`config.mk`:
```
export PLATFORM = ihp-sg13g2
export DESIGN_NAME = biss_slave_flat
export DESIGN_NICKNAME = d
export VERILOG_FILES = /design/src/rtl/biss_pkg.sv /design/src/rtl/biss_slave_if.sv /design/src/rtl/biss_crc6.sv /design/src/rtl/biss_slave.sv /design/src/flat_wrapper.sv
export SDC_FILE = /design/constraint.sdc
export NUM_CORES = 1
export LEC_CHECK = 0
export BUFFER_PORTS_ARGS = -buffer_cell sg13g2_buf_2
export CAP_MARGIN = 20
export CORE_MARGIN = 17
export CORE_UTILIZATION = 60
export DETAILED_ROUTE_END_ITERATION = 10
export HOLD_SLACK_MARGIN = 0.02
export PLACE_DENSITY_LB_ADDON = 0.05
export SLEW_MARGIN = 25
export SYNTH_ARGS = -nofsm -noshare
export SYNTH_HDL_FRONTEND = slang
export SYNTH_SLANG_ARGS = --single-unit
```
`constraint.sdc`:
```
create_clock -name clk_i -period 2.35 [get_ports clk_i]
set_input_delay 0.1175 -clock clk_i [delete_from_list [all_inputs] [get_ports clk_i]]
set_output_delay 0.1175 -clock clk_i [all_outputs]
set_load 0.005 [all_outputs]
```
`src/rtl/biss_pkg.sv`:
```
// Shared BiSS-C definitions: frame states, CRC6 constants and the latched frame payload.
package biss_pkg;

  localparam int unsigned CRC_W    = 6;
  localparam logic [6:0]  CRC_POLY = 7'h43;
  localparam int unsigned MAX_BITS = 32;
  localparam int unsigned CNT_W    = $clog2(MAX_BITS);

  typedef enum logic [3:0] {
    ST_IDLE,
    ST_WAIT_ACK,
    ST_ACK,
    ST_START,
    ST_CDS,
    ST_DATA,
    ST_ERR,
    ST_WARN,
    ST_CRC,
    ST_TIMEOUT
  } biss_state_e;

  typedef struct packed {
    logic [MAX_BITS-1:0] posn;
    logic [CNT_W-1:0]    msb;
    logic                err;
    logic                warn;
  } biss_frame_t;

  // Position length outside 1..32 falls back to the full 32-bit word.
  function automatic logic [CNT_W-1:0] bits_to_msb(input logic [7:0] bits);
    if (bits == 8'd0 || bits > 8'(MAX_BITS)) return CNT_W'(MAX_BITS - 1);
    return CNT_W'(bits - 8'd1);
  endfunction

endpackage

```
`src/rtl/biss_slave_if.sv`:
```
// Encoder-side bus of the BiSS-C slave: position inputs, MA clock, SLO data and status.
interface biss_slave_if;

  logic [7:0]                    BITS;
  logic [biss_pkg::MAX_BITS-1:0] posn_i;
  logic                          enc_err_i;
  logic                          enc_warn_i;
  logic                          biss_sck_i;
  logic                          biss_dat_o;
  logic                          busy_o;
  logic                          frame_done_o;
  logic                          frame_abort_o;

  modport slave (
    input  BITS, posn_i, enc_err_i, enc_warn_i, biss_sck_i,
    output biss_dat_o, busy_o, frame_done_o, frame_abort_o
  );

  modport master (
    output BITS, posn_i, enc_err_i, enc_warn_i, biss_sck_i,
    input  biss_dat_o, busy_o, frame_done_o, frame_abort_o
  );

endinterface

```
`src/rtl/biss_crc6.sv`:
```
// Serial CRC6 (x^6+x+1, init 0), one bit per enable; shared with the sniffer/master checkers.
module biss_crc6
  import biss_pkg::*;
(
  input  logic             clk_i,
  input  logic             reset_i,
  input  logic             clr,
  input  logic             en,
  input  logic             din,
  output logic [CRC_W-1:0] crc
);

  logic fb;

  assign fb = crc[CRC_W-1] ^ din;

  always_ff @(posedge clk_i) begin
    if (reset_i || clr) begin
      crc <= '0;
    end else if (en) begin
      crc <= {crc[CRC_W-2:0], 1'b0} ^ (fb ? CRC_POLY[CRC_W-1:0] : '0);
    end
  end

endmodule

```
`src/rtl/biss_slave.sv`:
```
// BiSS-C slave / encoder emulator: serialises a latched position frame on SLO, clocked by MA.
module biss_slave
  import biss_pkg::*;
#(
  parameter int unsigned TIMEOUT = 2500
) (
  input logic         clk_i,
  input logic         reset_i,
  biss_slave_if.slave bus
);

  localparam int unsigned TMO_W = $clog2(TIMEOUT + 1);

  logic             ma_meta, ma_sync, ma_prev, rise_q, fall_q;
  biss_state_e      state_q, state_d;
  biss_frame_t      frame_q, frame_d;
  logic [CNT_W-1:0] cnt_q, cnt_d, cnt_m1;
  logic [TMO_W-1:0] tmo_q, tmo_d;
  logic             dat_q, dat_d, busy_q, busy_d;
  logic             done_q, done_d, abort_q, abort_d;
  logic             crc_clr, crc_en, crc_din;
  logic [CRC_W-1:0] crc;
  logic             ma_edge, tmo_hit;

  // MA is idle high, so the synchroniser resets high to avoid a phantom fall.
  always_ff @(posedge clk_i) begin
    if (reset_i) begin
      ma_meta <= 1'b1;
      ma_sync <= 1'b1;
      ma_prev <= 1'b1;
      rise_q  <= 1'b0;
      fall_q  <= 1'b0;
    end else begin
      ma_meta <= bus.biss_sck_i;
      ma_sync <= ma_meta;
      ma_prev <= ma_sync;
      rise_q  <= ma_sync & ~ma_prev;
      fall_q  <= ~ma_sync & ma_prev;
    end
  end

  assign ma_edge = rise_q | fall_q;
  assign tmo_hit = (tmo_q == TMO_W'(TIMEOUT - 1));
  assign cnt_m1  = cnt_q - CNT_W'(1);

  biss_crc6 u_crc (
    .clk_i   (clk_i),
    .reset_i (reset_i),
    .clr     (crc_clr),
    .en      (crc_en),
    .din     (crc_din),
    .crc     (crc)
  );

  always_comb begin
    state_d = state_q;
    frame_d = frame_q;
    cnt_d   = cnt_q;
    tmo_d   = tmo_q;
    dat_d   = dat_q;
    done_d  = 1'b0;
    abort_d = 1'b0;
    crc_clr = 1'b0;
    crc_en  = 1'b0;
    crc_din = 1'b0;

    // One counter serves as stall watchdog mid-frame and as the end-of-frame timeout.
    if (ma_edge) begin
      tmo_d = '0;
    end else if ((state_q == ST_TIMEOUT) ? ma_prev : (state_q != ST_IDLE)) begin
      tmo_d = tmo_q + TMO_W'(1);
    end

    case (state_q)
      ST_IDLE: begin
        tmo_d = '0;
        dat_d = 1'b1;
        if (fall_q) begin
          frame_d.posn = bus.posn_i;
          frame_d.msb  = bits_to_msb(bus.BITS);
          frame_d.err  = bus.enc_err_i;
          frame_d.warn = bus.enc_warn_i;
          cnt_d        = '0;
          crc_clr      = 1'b1;
          state_d      = ST_WAIT_ACK;
        end
      end
      ST_WAIT_ACK: if (rise_q) begin
        state_d = ST_ACK;
        dat_d   = 1'b0;
      end
      ST_ACK: if (rise_q) begin
        state_d = ST_START;
        dat_d   = 1'b1;
      end
      ST_START: if (rise_q) begin
        state_d = ST_CDS;
        dat_d   = 1'b0;
      end
      ST_CDS: if (rise_q) begin
        state_d = ST_DATA;
        cnt_d   = frame_q.msb;
        dat_d   = frame_q.posn[frame_q.msb];
        crc_en  = 1'b1;
        crc_din = frame_q.posn[frame_q.msb];
      end
      ST_DATA: if (rise_q) begin
        crc_en = 1'b1;
        if (cnt_q == '0) begin
          state_d = ST_ERR;
          dat_d   = ~frame_q.err;
          crc_din = ~frame_q.err;
        end else begin
          cnt_d   = cnt_m1;
          dat_d   = frame_q.posn[cnt_m1];
          crc_din = frame_q.posn[cnt_m1];
        end
      end
      ST_ERR: if (rise_q) begin
        state_d = ST_WARN;
        dat_d   = ~frame_q.warn;
        crc_en  = 1'b1;
        crc_din = ~frame_q.warn;
      end
      ST_WARN: if (rise_q) begin
        state_d = ST_CRC;
        cnt_d   = CNT_W'(CRC_W - 1);
        dat_d   = ~crc[CRC_W-1];
      end
      ST_CRC: if (rise_q) begin
        if (cnt_q == '0) begin
          state_d = ST_TIMEOUT;
          dat_d   = 1'b0;
          done_d  = 1'b1;
        end else begin
          cnt_d = cnt_m1;
          dat_d = ~crc[3'(cnt_m1)];
        end
      end
      ST_TIMEOUT: begin
        dat_d = 1'b0;
        if (!ma_edge && ma_prev && tmo_hit) begin
          state_d = ST_IDLE;
          dat_d   = 1'b1;
          tmo_d   = '0;
        end
      end
      default: begin
        state_d = ST_IDLE;
        dat_d   = 1'b1;
      end
    endcase

    // A stalled master abandons the frame; an MA edge on the same cycle wins.
    if (state_q != ST_IDLE && state_q != ST_TIMEOUT && !ma_edge && tmo_hit) begin
      state_d = ST_IDLE;
      dat_d   = 1'b1;
      tmo_d   = '0;
      abort_d = 1'b1;
    end

    busy_d = (state_d != ST_IDLE);
  end

  always_ff @(posedge clk_i) begin
    if (reset_i) begin
      state_q <= ST_IDLE;
      frame_q <= '0;
      cnt_q   <= '0;
      tmo_q   <= '0;
      dat_q   <= 1'b1;
      busy_q  <= 1'b0;
      done_q  <= 1'b0;
      abort_q <= 1'b0;
    end else begin
      state_q <= state_d;
      frame_q <= frame_d;
      cnt_q   <= cnt_d;
      tmo_q   <= tmo_d;
      dat_q   <= dat_d;
      busy_q  <= busy_d;
      done_q  <= done_d;
      abort_q <= abort_d;
    end
  end

  assign bus.biss_dat_o    = dat_q;
  assign bus.busy_o        = busy_q;
  assign bus.frame_done_o  = done_q;
  assign bus.frame_abort_o = abort_q;

endmodule
```
`src/flat_wrapper.sv`:
```
// flat-port wrapper written by rule: the top's interface ports become plain ports
module biss_slave_flat import biss_pkg::*;
#(
  parameter int unsigned TIMEOUT = 2500
)
  (clk_i, reset_i, bus_BITS, bus_posn_i, bus_enc_err_i, bus_enc_warn_i, bus_biss_sck_i, bus_biss_dat_o, bus_busy_o, bus_frame_done_o, bus_frame_abort_o);
  biss_slave_if bus_i ();
  input logic clk_i;
  input logic reset_i;
  input wire logic [$bits(bus_i.BITS)-1:0] bus_BITS;
  input wire logic [$bits(bus_i.posn_i)-1:0] bus_posn_i;
  input wire logic [$bits(bus_i.enc_err_i)-1:0] bus_enc_err_i;
  input wire logic [$bits(bus_i.enc_warn_i)-1:0] bus_enc_warn_i;
  input wire logic [$bits(bus_i.biss_sck_i)-1:0] bus_biss_sck_i;
  output wire logic [$bits(bus_i.biss_dat_o)-1:0] bus_biss_dat_o;
  output wire logic [$bits(bus_i.busy_o)-1:0] bus_busy_o;
  output wire logic [$bits(bus_i.frame_done_o)-1:0] bus_frame_done_o;
  output wire logic [$bits(bus_i.frame_abort_o)-1:0] bus_frame_abort_o;
  assign bus_i.BITS = bus_BITS;
  assign bus_i.posn_i = bus_posn_i;
  assign bus_i.enc_err_i = bus_enc_err_i;
  assign bus_i.enc_warn_i = bus_enc_warn_i;
  assign bus_i.biss_sck_i = bus_biss_sck_i;
  assign bus_biss_dat_o = bus_i.biss_dat_o;
  assign bus_busy_o = bus_i.busy_o;
  assign bus_frame_done_o = bus_i.frame_done_o;
  assign bus_frame_abort_o = bus_i.frame_abort_o;
  biss_slave #(.TIMEOUT(TIMEOUT)) u_core (.clk_i(clk_i), .reset_i(reset_i), .bus(bus_i));
endmodule
```
`ihp-sg13g2_excerpts/config.mk`:
```
# Some lines of ihp-sg13g2/config.mk
# The design's config.mk overrides what is set with ?=.
export DONT_USE_CELLS += \
sg13g2_lgcp_1 \
sg13g2_sighold \
sg13g2_slgcp_1 \
sg13g2_dfrbp_2
export IO_PLACER_V ?= Metal2
export IO_PLACER_H ?= Metal3
export MIN_ROUTING_LAYER    ?= Metal2
export MAX_ROUTING_LAYER    ?= Metal5
```
`ihp-sg13g2_excerpts/tech.lef`:
```
# Some lines of ihp-sg13g2/lef/sg13g2_tech.lef
LAYER Metal2
  TYPE ROUTING ;
  DIRECTION VERTICAL ;
  PITCH 0.48 ;
  WIDTH 0.20 ;
END Metal2
LAYER Metal3
  TYPE ROUTING ;
  DIRECTION HORIZONTAL ;
  PITCH 0.42 ;
  WIDTH 0.20 ;
END Metal3
LAYER Metal4
  TYPE ROUTING ;
  DIRECTION VERTICAL ;
  PITCH 0.48 ;
  WIDTH 0.20 ;
END Metal4
LAYER Metal5
  TYPE ROUTING ;
  DIRECTION HORIZONTAL ;
  PITCH 0.42 ;
  WIDTH 0.20 ;
END Metal5
# Some lines of ihp-sg13g2/lef/sg13g2_stdcell.lef
SITE CoreSite
  CLASS CORE ;
  SIZE 0.48 BY 3.78 ;
END CoreSite
```
`ihp-sg13g2_excerpts/setRC.tcl`:
```
# Some lines of ihp-sg13g2/setRC.tcl
# kohm/um and pF/um, for estimates until the routed wires are extracted.
set_layer_rc -layer Metal2 -resistance 2.53519E-03 -capacitance 1.69121E-04
set_layer_rc -layer Metal3 -resistance 1.54329E-03 -capacitance 1.82832E-04
set_layer_rc -layer Metal4 -resistance 6.31424E-04 -capacitance 1.66454E-04
set_layer_rc -layer Metal5 -resistance 6.84051E-04 -capacitance 8.57431E-05
set_wire_rc -signal -resistance 2.07259E-03 -capacitance 1.73072E-04
set_wire_rc -clock -resistance 2.48603E-03 -capacitance 1.44812E-04
```
`ihp-sg13g2_excerpts/cells.lib`:
```
/* Parts of the Liberty data used for synthesis and timing (excerpt, values as in the source).
   Cells: for some kinds of gate, the type with the most instances after synthesis of the first run.
   It also covers part of the worst setup path after layout of the first run. Some of that path's
   arcs have their delay table, with only the index points near the path's slews and loads. Of an
   arc's conditions, only those that set its delay on the path are kept. Other cells, attributes and
   tables are omitted. */
/* ihp-sg13g2/lib/sg13g2_stdcell_typ_1p20V_25C.lib */
library (sg13g2_stdcell_typ_1p20V_25C) {
  delay_model : table_lookup;
  capacitive_load_unit (1,pf);
  leakage_power_unit : "1pW";
  time_unit : "1ns";
  voltage_unit : "1V";
  input_threshold_pct_fall : 50;
  input_threshold_pct_rise : 50;
  nom_temperature : 25;
  nom_voltage : 1.2;
  output_threshold_pct_fall : 50;
  output_threshold_pct_rise : 50;
  slew_lower_threshold_pct_fall : 20;
  slew_lower_threshold_pct_rise : 20;
  slew_upper_threshold_pct_fall : 80;
  slew_upper_threshold_pct_rise : 80;
  operating_conditions (sg13g2_stdcell_typ_1p20V_25C) {
    process : 1;
    temperature : 25;
    voltage : 1.2;
  }
  lu_table_template (TIMING_DELAY_7x7ds1) {
    variable_1 : input_net_transition;
    variable_2 : total_output_net_capacitance;
  }
  cell (sg13g2_a21oi_1) {
    area : 9.072;
    cell_leakage_power : 114.477;
    pin (Y) {
      direction : "output";
      function : "!((A1*A2)+B1)";
    }
    pin (A1) {
      direction : "input";
      capacitance : 0.00301392;
    }
    pin (A2) {
      direction : "input";
      capacitance : 0.00304949;
    }
    pin (B1) {
      direction : "input";
      capacitance : 0.00287829;
    }
  }
  cell (sg13g2_a221oi_1) {
    area : 14.5152;
    pin (Y) {
      direction : "output";
      function : "!((A1*A2)+(B1*B2)+C1)";
      timing () {
        related_pin : "B2";
        timing_sense : negative_unate;
        timing_type : combinational;
        when : "(A1 * !A2 * B1 * !C1)";
        cell_rise (TIMING_DELAY_7x7ds1) {
          index_1 ("0.0186, 0.0966");
          index_2 ("0.001, 0.0234");
          values ( \
            "0.107336, 0.3069", \
            "0.136267, 0.33759" \
          );
        }
      }
    }
    pin (A1) {
      direction : "input";
      capacitance : 0.00296655;
    }
    pin (A2) {
      direction : "input";
      capacitance : 0.00300247;
    }
    pin (B1) {
      direction : "input";
      capacitance : 0.00292453;
    }
    pin (B2) {
      direction : "input";
      capacitance : 0.00302059;
    }
    pin (C1) {
      direction : "input";
      capacitance : 0.0028559;
    }
  }
  cell (sg13g2_and4_1) {
    area : 14.5152;
    pin (X) {
      direction : "output";
      function : "(A*B*C*D)";
      timing () {
        related_pin : "D";
        timing_sense : positive_unate;
        timing_type : combinational;
        cell_fall (TIMING_DELAY_7x7ds1) {
          index_1 ("0.0966, 0.174, 0.3294");
          index_2 ("0.001, 0.0234");
          values ( \
            "0.115428, 0.175677", \
            "0.143619, 0.205319", \
            "0.18553, 0.250019" \
          );
        }
      }
    }
    pin (A) {
      direction : "input";
      capacitance : 0.00236977;
    }
    pin (B) {
      direction : "input";
      capacitance : 0.00249579;
    }
    pin (C) {
      direction : "input";
      capacitance : 0.00249119;
    }
    pin (D) {
      direction : "input";
      capacitance : 0.00249915;
    }
  }
  cell (sg13g2_buf_1) {
    area : 7.2576;
    cell_leakage_power : 110.317;
    pin (X) {
      direction : "output";
      function : "A";
      timing () {
        related_pin : "A";
        timing_sense : positive_unate;
        timing_type : combinational;
        cell_rise (TIMING_DELAY_7x7ds1) {
          index_1 ("0.0186, 0.0966, 0.174, 0.3294");
          index_2 ("0.001, 0.0234, 0.039, 0.0648");
          values ( \
            "0.0497009, 0.115315, 0.158891, 0.230819", \
            "0.0829743, 0.149228, 0.192875, 0.26469", \
            "0.103788, 0.170779, 0.214343, 0.286279", \
            "0.132908, 0.202704, 0.246186, 0.317797" \
          );
        }
      }
    }
    pin (A) {
      direction : "input";
      capacitance : 0.00226339;
    }
  }
  cell (sg13g2_dfrbpq_1) {
    area : 48.9888;
    cell_leakage_power : 510.516;
    pin (Q) {
      direction : "output";
      function : "IQ";
      timing () {
        related_pin : "CLK";
        timing_sense : non_unate;
        timing_type : rising_edge;
        cell_rise (TIMING_DELAY_7x7ds1) {
          index_1 ("0.0186, 0.0966");
          index_2 ("0.001, 0.0234, 0.039");
          values ( \
            "0.156312, 0.221556, 0.264872", \
            "0.193883, 0.259702, 0.303134" \
          );
        }
      }
    }
    pin (CLK) {
      direction : "input";
      capacitance : 0.00276968;
    }
    pin (D) {
      direction : "input";
      capacitance : 0.00141962;
    }
    pin (RESET_B) {
      direction : "input";
      capacitance : 0.00508666;
    }
    ff (IQ,IQN) {
      clear : "RESET_B'";
      clocked_on : "CLK";
      next_state : "D";
    }
  }
  cell (sg13g2_nand2_1) {
    area : 7.2576;
    cell_leakage_power : 81.2456;
    pin (Y) {
      direction : "output";
      function : "!(A*B)";
    }
    pin (A) {
      direction : "input";
      capacitance : 0.00288593;
    }
    pin (B) {
      direction : "input";
      capacitance : 0.00297812;
    }
  }
  cell (sg13g2_nor2_1) {
    area : 7.2576;
    cell_leakage_power : 82.9235;
    pin (Y) {
      direction : "output";
      function : "!(A+B)";
    }
    pin (A) {
      direction : "input";
      capacitance : 0.00304068;
    }
    pin (B) {
      direction : "input";
      capacitance : 0.00291906;
    }
  }
  cell (sg13g2_nor4_2) {
    area : 21.7728;
    pin (Y) {
      direction : "output";
      function : "!(A+B+C+D)";
      timing () {
        related_pin : "A";
        timing_sense : negative_unate;
        timing_type : combinational;
        cell_rise (TIMING_DELAY_7x7ds1) {
          index_1 ("0.0186, 0.0966, 0.174");
          index_2 ("0.001, 0.0468");
          values ( \
            "0.111204, 0.386114", \
            "0.13666, 0.41212", \
            "0.153314, 0.431654" \
          );
        }
      }
    }
    pin (A) {
      direction : "input";
      capacitance : 0.00575888;
    }
    pin (B) {
      direction : "input";
      capacitance : 0.00571716;
    }
    pin (C) {
      direction : "input";
      capacitance : 0.00567206;
    }
    pin (D) {
      direction : "input";
      capacitance : 0.00553397;
    }
  }
  cell (sg13g2_o21ai_1) {
    area : 9.072;
    pin (Y) {
      direction : "output";
      function : "!((A1+A2)*B1)";
      timing () {
        related_pin : "B1";
        timing_sense : negative_unate;
        timing_type : combinational;
        when : "(!A1 * A2)";
        cell_rise (TIMING_DELAY_7x7ds1) {
          index_1 ("0.0186, 0.0966, 0.174");
          index_2 ("0.001, 0.0234, 0.039");
          values ( \
            "0.0262113, 0.103863, 0.156151", \
            "0.049992, 0.147256, 0.200681", \
            "0.0625123, 0.18345, 0.241251" \
          );
        }
      }
    }
    pin (A1) {
      direction : "input";
      capacitance : 0.00337155;
    }
    pin (A2) {
      direction : "input";
      capacitance : 0.0033406;
    }
    pin (B1) {
      direction : "input";
      capacitance : 0.00320963;
    }
  }
}
```
* After elaboration in Yosys (flattened, before gate mapping)
Cells that the tools add are included.
** Storage, ports and cells
- Input port bits :: 45
- Bits in registers :: 75
- Output and inout port bits :: 4
- Logic and storage cells :: 138
** Cells by class
- Reductions and logical operators :: 22
- Mux-type cells :: 58
- Equal/unequal tests :: 21
- Bitwise gates (word level) :: 13
- Order comparisons :: 4
- $add $sub $neg :: 3
** Operators by type and width (number)
- $mux 4 :: 13
- $pmux 4 s10 :: 1
- $mux 12 :: 3
- $mux 5 :: 7
- $mux 1 :: 26
- $pmux 12 s2 :: 1
- $pmux 5 s4 :: 1
- $ne 2x1->1 const B :: 9
- $eq 4x3->1 const B :: 4
- $add 12x1->12 const B :: 1
- $eq 12x12->1 const B :: 1
- $lt 5x6->1 const B :: 2
- $reduce_bool 4->1 :: 3
- $bmux 1 s5 :: 2
- $sub 5x1->5 const B :: 2
- $eq 4x2->1 const B :: 2
- $eq 4x4->1 const B :: 2
- $gt 8x6->1 const B :: 1
- $logic_not 8->1 :: 1
- $not 1->1 :: 8
- $pmux 1 s8 :: 1
- $reduce_and 7->1 :: 1
- $reduce_and 6->1 :: 1
- $reduce_or 2->1 :: 3
- other kinds (18) :: 25

* Longest topological paths before layout
Gate-level depths: netlist of the first run.
- Depth in word-level cells :: 9
- Depth in mapped cells :: 10
- Depth with buffers taken out :: 8

* Cells and area by module
Synthesis of the first run repeated with hierarchy kept, for this count alone.
** Unflattened totals
- Cells, all modules :: 518
- Area, all modules :: 8178.9 µm²
** By module, submodules not included
- biss_slave :: times used 1, seq. area each 3380.2 µm², cells each 488, area each 7661.8 µm²
- biss_crc6 :: times used 1, seq. area each 293.9 µm², cells each 30, area each 517.1 µm²

* Least setup slack after synthesis of the first run
Ideal clock, no wire load.
- Path kind :: reg-to-reg
- Start :: register u_core.cnt_q[1]
- End :: register u_core.u_crc.crc[1]
- Buffers on the path :: 2
- Data arrival time :: 1.343 ns
- Data required time :: 2.215 ns
- Setup time :: 0.135 ns
- Period minus slack after synthesis :: 1.477 ns
- Path slack :: 0.873 ns
- Stages on the path, launching flop included :: 10
- Path through :: dfrbpq_1 -> buf_4 -> buf_4 -> mux4_1 -> nand2_1 -> nand4_1 -> a221oi_1 -> o21ai_1 -> and4_1 -> nor4_2
** Between the ends
- Longest elaborated chain between the ends :: 9
- Elaborated cells on any way between the ends :: 10
- Those cells by class :: add/sub: 1; mux: 6; bitwise: 2; reduce/logical: 1
** RTL lines
- start, declared :: RTL line biss_slave.sv:17 : logic [CNT_W-1:0] cnt_q, cnt_d, cnt_m1;
- start signal, assigned :: RTL line biss_slave.sv:178 : cnt_q <= cnt_d;
- $sub 5x1->5 :: RTL line biss_slave.sv:44 : assign cnt_m1 = cnt_q - CNT_W'(1);
- $bmux 1 s5 :: RTL line biss_slave.sv:116 : crc_din = frame_q.posn[cnt_m1];
- $mux 1 (implied by the code) :: RTL line biss_slave.sv:116
- $mux 1 (*) :: RTL line biss_slave.sv:109 : if (cnt_q == '0) begin
- $mux 1 (*) :: RTL line biss_slave.sv:107 : ST_DATA: if (rise_q) begin
- $pmux 1 s3 (*) :: RTL line biss_slave.sv:74 : case (state_q)
- $xor 1x1->1 (*) :: RTL line biss_crc6.sv:15 : assign fb = crc[CRC_W-1] ^ din;
- $mux 2 (*) :: RTL line biss_crc6.sv:21 : crc <= {crc[CRC_W-2:0], 1'b0} ^ (fb ? CRC_POLY[CRC_W-1:0] : '0);
- $xor 6x2->6 (*) :: RTL line biss_crc6.sv:21
- end signal, assigned :: RTL line biss_crc6.sv:21
- end, declared :: RTL line biss_crc6.sv:10 : output logic [CRC_W-1:0] crc
Mark *: on every way between the ends. The rest lies on a longest branch, timed or not. The select of a mux whose other input is x is not followed.
A chain may end at the register's enable or synchronous reset.

* Worst setup path after layout of the first run
Ends and elaborated chain as after synthesis.

* Use of the excerpt's cells after synthesis of the first run
** Cells by type
- nand2_1 :: number 99, total area 718.5 µm²
- dfrbpq_1 :: number 75, total area 3674.2 µm²
- a21oi_1 :: number 63, total area 571.5 µm²
- nor2_1 :: number 35, total area 254.0 µm²
- buf_1 :: number 28, total area 203.2 µm²
- o21ai_1 :: number 20, total area 181.4 µm²
- a221oi_1 :: number 10, total area 145.2 µm²
- nor4_2 :: number 2, total area 43.5 µm²
- and4_1 :: number 2, total area 29.0 µm²
- other types (26) :: number 171, total area 2117.0 µm²
- total :: number 505, total area 7937.6 µm²

* Worst setup path after layout of the first run, arc by arc
Extracted parasitics: loads include the wires, and delays are computed at the effective capacitance, not at the whole load.
** Launch
- Path kind :: reg-to-reg
- Launch clock arrival :: 0.3350 ns
** Arcs
- dfrbpq_1 :: arc CLK to Q, transitions rise to rise, wire delay to the input 0.0000 ns, input transition 0.0335 ns, output load 0.0375 pF, arc delay 0.2677 ns, output arrival 0.6028 ns
- buf_1 :: arc A to X, transitions rise to rise, wire delay to the input 0.0006 ns, input transition 0.1572 ns, output load 0.0157 pF, arc delay 0.1431 ns, output arrival 0.7464 ns
- buf_1 :: arc A to X, transitions rise to rise, wire delay to the input 0.0002 ns, input transition 0.0742 ns, output load 0.0518 pF, arc delay 0.2182 ns, output arrival 0.9649 ns
- buf_1 :: arc A to X, transitions rise to rise, wire delay to the input 0.0006 ns, input transition 0.2152 ns, output load 0.0208 pF, arc delay 0.1712 ns, output arrival 1.1368 ns
- nor2b_1 :: arc B_N to Y, transitions rise to rise, wire delay to the input 0.0001 ns, input transition 0.0942 ns, output load 0.0050 pF, arc delay 0.1276 ns, output arrival 1.2645 ns
- o21ai_1 :: arc A1 to Y, transitions rise to fall, wire delay to the input 0.0000 ns, input transition 0.0656 ns, output load 0.0041 pF, arc delay 0.0762 ns, output arrival 1.3407 ns
- o21ai_1 :: arc B1 to Y, transitions fall to rise, wire delay to the input 0.0000 ns, input transition 0.0496 ns, output load 0.0042 pF, arc delay 0.0478 ns, output arrival 1.3885 ns
- a221oi_1 :: arc A2 to Y, transitions rise to fall, wire delay to the input 0.0000 ns, input transition 0.0826 ns, output load 0.0046 pF, arc delay 0.0989 ns, output arrival 1.4874 ns
- a221oi_1 :: arc B2 to Y, transitions fall to rise, wire delay to the input 0.0001 ns, input transition 0.0782 ns, output load 0.0117 pF, arc delay 0.2250 ns, output arrival 1.7125 ns
- o21ai_1 :: arc B1 to Y, transitions rise to fall, wire delay to the input 0.0002 ns, input transition 0.2067 ns, output load 0.0194 pF, arc delay 0.1837 ns, output arrival 1.8963 ns
- and4_1 :: arc D to X, transitions fall to fall, wire delay to the input 0.0002 ns, input transition 0.1581 ns, output load 0.0069 pF, arc delay 0.1540 ns, output arrival 2.0504 ns
- nor4_2 :: arc A to Y, transitions fall to rise, wire delay to the input 0.0001 ns, input transition 0.0369 ns, output load 0.0028 pF, arc delay 0.1280 ns, output arrival 2.1785 ns
** At the end point
- Data arrival time :: 2.1785 ns
- Data required time :: 2.5489 ns
- Path slack :: 0.3704 ns

==> impl_metrics.csv, run 1 <==
group,metric,value,unit
clock_tree,clockBufferDepth,2,
drt,wl_metal2,8640,µm
drt,wl,15300,µm
drt,vias,4028,
drt,dr_wl_metal3,5790,µm
die,rows,29,
final_layout,final_layout_size_suffix_gt1_share,10.6,%
final_layout,area_delta_synth_final,25.2,%
drt,routedWlPerCell,22.3,µm
worst_setup_path,end_kind,"register",
clock_tree,clkTransAtPathRegs,0.03,ns
synth,synth_cell_types,35,
clock_tree,clock-sinks,75,
drt,dr.pass1.iters,4,
worst_setup_path,worstReg2RegEnd,"u_core.u_crc.crc[1]$_SDFFE_PP0P_",
power_and_ir_drop,ir_worst_vdd,6.42,mV
synth,netlist_top_cells_area,"dfrbpq_1 (46%), nand2_1 (9.1%), a21oi_1 (7.2%)",
die,die_area,22200,µm²
worst_setup_path,path_class,"reg2reg",
power_and_ir_drop,p_sw,0.429,mW
sta,setup_viol,0,
synth,yosysTopAreaCell,"dfrbpq_1",
outcome,violations,"max-fanout violations",
worst_hold_path,hold-path-cell-count,3,
sta,slew-limit-headroom,83.0,%
synth,yosys_warnings,1,
synth,ys_ff_latch,75,
global_route,antenna_found_initial,0,
global_route,overflow,0,
drt,drc,0,
job,max-cap-violations,0,
global_route,grt_max_degree,17,
sta,fin_setup_tns,0,ns
placed_design,portBuffers,48,
placed_design,place_inst,627,
worst_setup_path,critPathMaxFanout,8,
synth,ys.flop_type,"dfrbpq_1",
placed_design,pre_cts_slack,0.408,ns
sta,fmax,0.505,GHz
final_layout,final_cells,689,
worst_hold_path,min-delay-start,"bus_BITS[4]",
synth,synth_top_area_share,46.3,%
sta,fin_crit,1.98,ns
die,taps,0,
synth,ys_seq_area_share,46.3,%
power_and_ir_drop,p_int,2.35,mW
drt,top_layer,"Metal5",
power_and_ir_drop,combPwrFrac,6.0,%
worst_setup_path,critPathArrivalTime,2.18,ns
global_route,grt_pass1_wl,25200,µm
drt,wl_metal4,883,µm
final_layout,final_common_cell,"nand2_1",
clock_tree,htree_levels,4,
sta,fin_skew,0.00793,ns
worst_hold_path,hold_path_end,"u_core.frame_q[6]$_SDFFE_PP0P_",
clock_tree,cts_root_buf,"buf_4",
sta,fin_ws,0.370,ns
worst_hold_path,hp-class,"in2reg",
clock_tree,cts_buffers,17,
power_and_ir_drop,leakagePower,227,nW
power_and_ir_drop,power.density,280,nW/µm²
sta,tightest_slew,0.425,ns
sta,finalMaxSlewViolations,0,
worst_setup_path,r2r_cells,11,
worst_setup_path,r2r_start,"u_core.cnt_q[1]$_SDFFE_PP0P_",
final_layout,n_antenna_cell,0,
drt,drt_iter0_markers,272,
die,die_w,149,µm
final_layout,postLayoutCoreUtil,79.0,%
synth,postSynthCellCount,505,
global_route,grt_usage,9.85,%
sta,rsz0062_at_grt,"false",
final_layout,most-common-layout-cells,"nand2_1 (99), dfrbpq_1 (75), tiehi (75), a21oi_1 (63), buf_2 (48)",
clock_tree,cts_tree,"done",
drt,viasPerCell,5.85,
die,die_h,149,µm
die,start_util,63.1,%
die,io_pins,49,
outcome,run_status,"complete, but fails checks",
worst_setup_path,cp-start-kind,"register",
clock_tree,clk_latency,0.34,ns
sta,fin_crit_sh,84.2,%
worst_setup_path,ff2ff_setup_slack,0.37,ns
placed_design,post-dp-hpwl,11200,µm
clock_tree,cts_setup_buffers,0,
die,core_area,12600,µm²
drt,ant_nets,0,
synth,synth_area,7940,µm²
power_and_ir_drop,pwr-share-seq,63.0,%
synth,syn_area_per_cell,15.7,µm²
sta,hold_viol_final,0,
global_route,grt_pass1_vias,4018,
power_and_ir_drop,power_frac_clock,31.0,%
sta,drv_fanout,1,
worst_setup_path,critical_path_required,2.55,ns
placed_design,gp_congestion,0.482,
final_layout,final_nets,731,
power_and_ir_drop,p_sw_share,15.4,%
==> metal layers <==
metal / vias to the layer above / GRT usage, %
Metal1: 2082 / -
Metal2: 1781 / 27.4
Metal3: 161 / 13.5
Metal4: 4 / 0
Metal5: - / 0
==> final cells by class <==
| class | instances | area [µm²] |
|---|---|---|
| repair buffers | 125 | 1360 |
| clock buffers | 17 | 392 |
| clock inverters | 5 | 27.2 |
| tie cells | 75 | 544 |
| flip-flops and latches | 75 | 3670 |
| multi-input cells | 370 | 3820 |
| inverters | 22 | 120 |
| fillers | 510 | 2640 |
==> worst max-delay path by stage <==
stage                                 startpoint                                to  slack, ns  depth (start not counted)
floorplan           u_core.cnt_q[1]$_SDFFE_PP0P_  u_core.u_crc.crc[1]$_SDFFE_PP0P_       0.87                          9
global placement    u_core.cnt_q[1]$_SDFFE_PP0P_  u_core.u_crc.crc[1]$_SDFFE_PP0P_       0.49                         11
detailed placement  u_core.cnt_q[1]$_SDFFE_PP0P_  u_core.u_crc.crc[1]$_SDFFE_PP0P_       0.41                         10
CTS                 u_core.cnt_q[1]$_SDFFE_PP0P_  u_core.u_crc.crc[1]$_SDFFE_PP0P_       0.40                         10
global route        u_core.cnt_q[1]$_SDFFE_PP0P_  u_core.u_crc.crc[1]$_SDFFE_PP0P_       0.19                         11
finish              u_core.cnt_q[1]$_SDFFE_PP0P_  u_core.u_crc.crc[1]$_SDFFE_PP0P_       0.37                         11
==> worst max-delay path: stages, from the launching register on <==
cell and delay [ns]:
dfrbpq_1 0.27, buf_1 0.14, buf_1 0.22, buf_1 0.17, nor2b_1 0.13, o21ai_1 0.08, o21ai_1 0.05, a221oi_1 0.10
a221oi_1 0.22, o21ai_1 0.18, and4_1 0.15, nor4_2 0.13
==> Yosys cell counts, types with 6 or more instances <==
library cell / instances
a21oi_1: 63
a221oi_1: 10
a22oi_1: 11
and2_1: 6
buf_1: 28
dfrbpq_1: 75
inv_1: 22
mux2_1: 7
mux4_1: 12
nand2_1: 99
nand2b_1: 9
nand3_1: 8
nor2_1: 35
nor2b_1: 15
nor3_1: 15
o21ai_1: 20
or2_1: 13
xnor2_1: 11
xor2_1: 8
==> state kept, by name (all words and copies together), names as in the netlist <==
| register | count |
|---|---|
| u_core.ma_prev | 1 |
| u_core.cnt_q | 5 |
| u_core.bus.frame_done_o | 1 |
| u_core.bus.biss_dat_o | 1 |
| u_core.u_crc.crc | 6 |
| u_core.frame_q | 39 |
| u_core.bus.frame_abort_o | 1 |
| u_core.tmo_q | 12 |
| u_core.bus.busy_o | 1 |
| u_core.ma_meta | 1 |
| u_core.fall_q | 1 |
| u_core.ma_sync | 1 |
| u_core.rise_q | 1 |
| u_core.state_q | 4 |
==> stage by stage <==
step,area [µm²],power (mW),hold WS (ns)
after CTS,9940,2.79,0.0337
after detailed placement,8860,1.89,0.255
after floorplan,8480,1.85,0.204
after global placement,8860,1.89,0.254
after global routing,9940,2.87,0.0314
final,9940,2.78,0.0432
==> cells by family after synthesis <==
logic type | Yosys count | share of synthesized area (%)
AOI/OAI and AO/OA | 110 | 13.8
xor gates and xnor gates | 19 | 3.47
buffers and inverters | 59 | 5.49
DFF | 75 | 46.3
muxes | 19 | 7.36
other | 1 | 0.0914
and+or+nand+nor | 222 | 23.5
==> what timing repair did <==
action / in CTS / in global routing
hold buffers: 40 / 0
gates resized for setup: 0 / 0
endpoints found under the hold margin: 38 / 0
==> power groups by stage <==
stage	Sequential (mW)	Combinational (mW)	Clock, mW
2_1_floorplan	1.77	0.0817	0
3_3_place_gp	1.77	0.119	0
3_5_place_dp	1.77	0.121	0
4_1_cts	1.75	0.160	0.876
5_1_grt	1.75	0.182	0.929
6_report	1.75	0.166	0.864
No activity file was read; power rests on OpenSTA's default activity.
==> run 2: changes to the inputs <==
ABC_AREA = 1   (was unset)
CORE_UTILIZATION = 54   (was 60)
clock period = 1.6 ns   (was 2.35 ns; I/O delays follow)
==> impl_metrics.csv, run 2 <==
group,metric,value,unit
synth,synth_comb_area_leader,"simple AND/OR/NAND/NOR gates",
global_route,grt_pass1_wl,26400,µm
die,core_area,14200,µm²
drt,drt_iter0_markers,331,
final_layout,top_regs,"u_core.frame_q: 39 flops, u_core.tmo_q: 12 flops, u_core.u_crc.crc: 6 flops",
power_and_ir_drop,power,4.31,mW
sta,rsz0062_at_grt,"true",
synth,synth_compound_area_share,15.8,%
job,max-cap-violations,0,
placed_design,placed_cell_area,9160,µm²
final_layout,final_common_cell,"nand2_1",
worst_setup_path,critical_path_required,1.81,ns
worst_setup_path,cp-start-kind,"register",
synth,ys.flop_type,"dfrbpq_1",
synth,syn_area_per_cell,13.3,µm²
clock_tree,htree_levels,4,
drt,wl_metal4,868,µm
sta,finalMaxSlewViolations,0,
sta,fin_crit_sh,96.3,%
final_layout,final_cells,828,
sta,fin_setup_tns,0,ns
clock_tree,clkTransAtPathRegs,0.03,ns
placed_design,post-dp-hpwl,12100,µm
sta,drv_fanout,1,
drt,top_layer,"Metal5",
drt,drc,0,
final_layout,largest_reg_flops,39,
worst_hold_path,hold-path-cell-count,3,
worst_setup_path,path_class,"reg2reg",
worst_setup_path,r2r_cells,16,
synth,synth-xor-area-share,0.729,%
global_route,grt_usage,9.38,%
sta,fmax,0.649,GHz
synth,synth.mux.area_fraction,0,%
sta,fin_skew,0.00777,ns
drt,dr_wl_metal3,6910,µm
final_layout,most-common-layout-cells,"nand2_1 (115), inv_1 (90), tiehi (75), dfrbpq_1 (68), a21oi_1 (61)",
synth,synth_area,7960,µm²
placed_design,gp_congestion,0.529,
worst_hold_path,hp-class,"in2reg",
synth,synthSimpleGateAreaFrac,28.4,%
final_layout,seq_area,3690,µm²
global_route,grt_max_degree,17,
synth,netlist_top_cells_area,"dfrbpq_1 (46%), nand2_1 (11%), a21oi_1 (6.9%)",
final_layout,design_area,10400,µm²
clock_tree,cts_root_buf,"buf_4",
global_route,grt_pass1_vias,4359,
synth,ys_ff_latch,75,
worst_setup_path,ff2ff_setup_slack,0.06,ns
die,die_w,155,µm
clock_tree,clk_latency,0.34,ns
sta,slew-limit-headroom,87.9,%
global_route,antenna_found_initial,0,
clock_tree,clock-sinks,75,
final_layout,multi_input_area,3590,µm²
die,die_area,24200,µm²
synth,yosys_warnings,1,
clock_tree,clockBufferDepth,2,
placed_design,pre_cts_slack,-0.0473,ns
sta,tightest_slew,0.304,ns
clock_tree,cts_buffers,17,
clock_tree,cts_tree,"done",
synth,yosysTopAreaCell,"dfrbpq_1",
global_route,overflow,0,
synth,synth_top_area_share,46.1,%
worst_setup_path,critPathMaxFanout,5,
sta,fin_ws,0.0591,ns
die,io_pins,49,
power_and_ir_drop,ir_worst_vdd,24.5,mV
synth,synth_cell_types,33,
synth,synth_common_cells,"nand2_1 (117), inv_1 (86), dfrbpq_1 (75)",
die,taps,0,
synth,synth.most_common_cell,"nand2_1",
final_layout,final_nets,870,
final_layout,n_antenna_cell,0,
outcome,run_status,"complete, but fails checks",
final_layout,fill_cells,684,
synth,ys_seq_area_share,46.1,%
drt,ant_nets,0,
sta,holdWs,0.0331,ns
final_layout,postLayoutCoreUtil,73.5,%
final_layout,regMostFlops,"u_core.frame_q",
die,rows,31,
drt,vias,4475,
power_and_ir_drop,power.density,413,nW/µm²
sta,fin_crit,1.54,ns
die,start_util,56.2,%
worst_setup_path,critPathArrivalTime,1.76,ns
final_layout,final_layout_size_suffix_gt1_share,15.0,%
drt,wl,16300,µm
drt,viasPerCell,5.40,
sta,setup_viol,0,
drt,dr.pass1.iters,4,
synth,postSynthCellCount,598,
placed_design,place_inst,749,
power_and_ir_drop,leakagePower,293,nW
worst_setup_path,end_kind,"register",
placed_design,portBuffers,48,
outcome,violations,"max-fanout violations",
drt,wl_metal2,8480,µm
final_layout,area_delta_synth_final,30.8,%
die,die_h,155,µm
drt,routedWlPerCell,19.7,µm
sta,hold_viol_final,0,
-- run 2: cell count changes in the layout (fill, tap and decap cells not counted), moves of 12 or more --
cell     delta
mux4_1     -12
inv_1      +63
nor2b_1    -12
buf_1      +21
or2_1      -12
nand2_1    +16
o21ai_1    +30
nand2_2    +12
nand3_1    +33
-- run 2: area by class of cell --
class	instances	area share (%)
Tie cell	75	5.22
Timing Repair Buffer	157	15.8
Inverter	92	5.10
Clock buffer	17	3.76
Clock inverter	5	0.261
Multi-Input combinational cell	407	34.4
Sequential cell	75	35.4
-- run 2: repair_timing --
item | in CTS | in global routing
setup buffers | 1 | 18
endpoints found under the hold margin | 39 | 0
pin swaps | 1 | 12
endpoints found under the setup margin | 1 | 5
hold buffers | 38 | 0
gates resized for setup | 2 | 22
-- run 2: report_power, final --
part / internal [mW] / total, mW / switching [mW]
clock network: 0.763 / 1.27 / 0.506
logic: 0.197 / 0.417 / 0.220
registers: 2.59 / 2.62 / 0.0282
-- run 2: kinds of logic (layout without fill, tap and decap cells) --
group	Yosys count	after routing
flops	75	75
compound gates	131	131
simple gates	272	272
buf+inv	115	271
other cells	1	75
xor+xnor	4	4
-- run 2: routing by layer --
layer | up-vias | track usage (%)
Metal1 | 2386 | -
Metal2 | 1923 | 23.9
Metal3 | 160 | 14.6
Metal4 | 6 | 0.0755
Metal5 | - | 0
-- run 2: path summary, 6_finish.rpt --
path                                      from                              to
setup / recovery  u_core.state_q[2]$_SDFF_PP0_     u_core.tmo_q[11]$_SDFF_PP0_
hold / removal                     bus_BITS[7]  u_core.frame_q[3]$_SDFFE_PP0P_
setup reg to reg  u_core.state_q[2]$_SDFF_PP0_     u_core.tmo_q[11]$_SDFF_PP0_
hold reg to reg      u_core.ma_prev$_SDFF_PP1_        u_core.rise_q$_SDFF_PP0_
-- run 2: worst max-delay path: stages (launching register included) --
cell and delay [ns]:
dfrbpq_2 0.21, nor2_2 0.06, nand2_2 0.04, nor2_2 0.06, a21oi_2 0.08, nand2_2 0.06, nor2_2 0.09, nand2_2 0.07
nor2_2 0.09, nand2_2 0.07, nor2_2 0.09, nand2_2 0.07, nor3_2 0.14, nand2_2 0.08, nor2b_2 0.07, xnor2_1 0.10
nor2_1 0.04
==> run 3: changes to the inputs <==
PLACE_DENSITY = 0.79   (was unset)
PLACE_DENSITY_LB_ADDON = unset   (was 0.05)
==> impl_metrics.csv, run 3 (synthesized netlist as in run 2, its figures left out) <==
group,metric,value,unit
worst_hold_path,hp-class,"in2reg",
final_layout,regMostFlops,"u_core.frame_q",
final_layout,final_common_cell,"nand2_1",
final_layout,postLayoutCoreUtil,72.8,%
power_and_ir_drop,leakagePower,301,nW
clock_tree,clkTransAtPathRegs,0.04,ns
drt,viasPerCell,5.54,
power_and_ir_drop,power_frac_clock,29.5,%
final_layout,final_nets,858,
outcome,run_status,"complete, but fails checks",
worst_setup_path,r2r_cells,16,
final_layout,top_regs,"u_core.frame_q: 39 flops, u_core.tmo_q: 12 flops, u_core.u_crc.crc: 6 flops",
die,die_area,24200,µm²
drt,ant_nets,0,
sta,rsz0062_at_grt,"true",
placed_design,placed_cell_area,9090,µm²
clock_tree,clock-sinks,75,
global_route,grt_pass1_vias,4407,
power_and_ir_drop,power,4.31,mW
die,die_h,155,µm
sta,fmax,0.638,GHz
clock_tree,cts_buffers,17,
power_and_ir_drop,combPwrFrac,9.6,%
final_layout,design_area,10300,µm²
die,start_util,56.2,%
placed_design,gp_congestion,0.523,
drt,routedWlPerCell,20.8,µm
sta,holdWs,0.0449,ns
placed_design,portBuffers,48,
drt,drt_iter0_markers,350,
global_route,antenna_found_initial,0,
sta,setup_viol,0,
power_and_ir_drop,pwr-share-seq,60.9,%
clock_tree,cts_tree,"done",
final_layout,most-common-layout-cells,"nand2_1 (115), inv_1 (87), tiehi (75), dfrbpq_1 (68), a21oi_1 (61)",
sta,hold_viol_final,0,
power_and_ir_drop,ir_worst_vdd,6.31,mV
die,taps,0,
final_layout,final_layout_size_suffix_gt1_share,15.6,%
sta,fin_crit,1.57,ns
final_layout,area_delta_synth_final,29.7,%
worst_setup_path,critical_path_required,1.83,ns
die,die_w,155,µm
sta,drv_fanout,1,
sta,fin_setup_tns,0,ns
worst_setup_path,critPathArrivalTime,1.80,ns
power_and_ir_drop,p_sw_share,17.6,%
sta,tightest_slew,0.356,ns
final_layout,n_antenna_cell,0,
clock_tree,clockBufferDepth,2,
worst_setup_path,cp-start-kind,"register",
worst_setup_path,end_kind,"register",
sta,slew-limit-headroom,85.8,%
die,io_pins,49,
clock_tree,clk_latency,0.34,ns
global_route,grt_pass1_wl,27400,µm
drt,vias,4517,
power_and_ir_drop,p_sw,0.758,mW
job,max-cap-violations,0,
power_and_ir_drop,power.density,417,nW/µm²
die,rows,31,
outcome,violations,"max-fanout violations",
final_layout,fill_cells,671,
worst_setup_path,critPathMaxFanout,5,
sta,finalMaxSlewViolations,0,
final_layout,largest_reg_flops,39,
placed_design,post-dp-hpwl,12600,µm
worst_hold_path,hold-path-cell-count,3,
sta,fin_crit_sh,97.9,%
global_route,overflow,0,
clock_tree,htree_levels,4,
sta,fin_skew,0.00752,ns
drt,drc,0,
global_route,grt_usage,9.84,%
drt,dr.pass1.iters,4,
worst_setup_path,path_class,"reg2reg",
clock_tree,cts_root_buf,"buf_4",
global_route,grt_max_degree,17,
drt,wl,17000,µm
power_and_ir_drop,p_int,3.55,mW
die,core_area,14200,µm²
run 3: power by group through the flow:
stage / sequential, mW / clock [mW] / combinational, mW
finish: 2.62 / 1.27 / 0.414
global route: 2.63 / 1.37 / 0.455
CTS: 2.62 / 1.30 / 0.386
detailed placement: 2.65 / 0 / 0.327
global placement: 2.65 / 0 / 0.313
floorplan: 2.63 / 0 / 0.221
run 3: final timing paths:
check / startpoint / endpoint / slack, ns
setup reg to reg: u_core.cnt_q[1]$_SDFFE_PP0P_ / u_core.u_crc.crc[1]$_SDFFE_PP0P_ / 0.03
hold reg to reg: u_core.ma_sync$_SDFF_PP1_ / u_core.fall_q$_SDFF_PP0_ / 0.26
hold / removal: bus_BITS[7] / u_core.frame_q[3]$_SDFFE_PP0P_ / 0.04
setup / recovery: u_core.cnt_q[1]$_SDFFE_PP0P_ / u_core.u_crc.crc[1]$_SDFFE_PP0P_ / 0.03
run 3: critical path: stages, from the launching register on:
cell and delay (ns):
dfrbpq_2 0.20, nor2_2 0.10, xnor2_1 0.14, buf_4 0.15, inv_4 0.04, nor3_2 0.08
nand2b_2 0.11, nand3_1 0.07, nor2b_2 0.10, nor2b_2 0.06, nand2_2 0.07, nand2_2 0.04
nand2_2 0.06, nand3_1 0.06, nand2_1 0.08, nor2b_2 0.06, nor2b_2 0.03
run 3: layout make-up:
class	instances	area (µm²)	share of cell area [%]
flip-flops and latches	75	3690	35.7
multi-input cells	407	3600	34.9
repair buffers	145	1550	15.0
tie cells	75	544	5.27
inverters	92	526	5.10
clock buffers	17	392	3.80
clock inverters	5	27.2	0.264
run 3: metal layers:
metal | up-vias | global-route usage, % | routed length, µm
Metal1 | 2361 | - | -
Metal3 | 177 | 14.7 | 6920
Metal2 | 1977 | 25.7 | 9140
Metal4 | 2 | 0.321 | 906
Metal5 | - | 0 | 4
run 3: per-stage QoR:
stage / worst slack (ns) / instances
after CTS: 0.00574 / 801
after global placement: 0.0844 / 739
after floorplan: 0.146 / 672
after detailed placement: -0.0191 / 739
after global routing: -0.0700 / 816
final: 0.0338 / 816
run 3: what timing repair did:
item                                    CTS  global route
setup buffers                             3            14
cloned                                    0             0
hold buffers                             37             1
endpoints found under the setup margin    3            11
pin swaps                                 3             9
endpoints found under the hold margin    38             1
resized for setup                         4            21
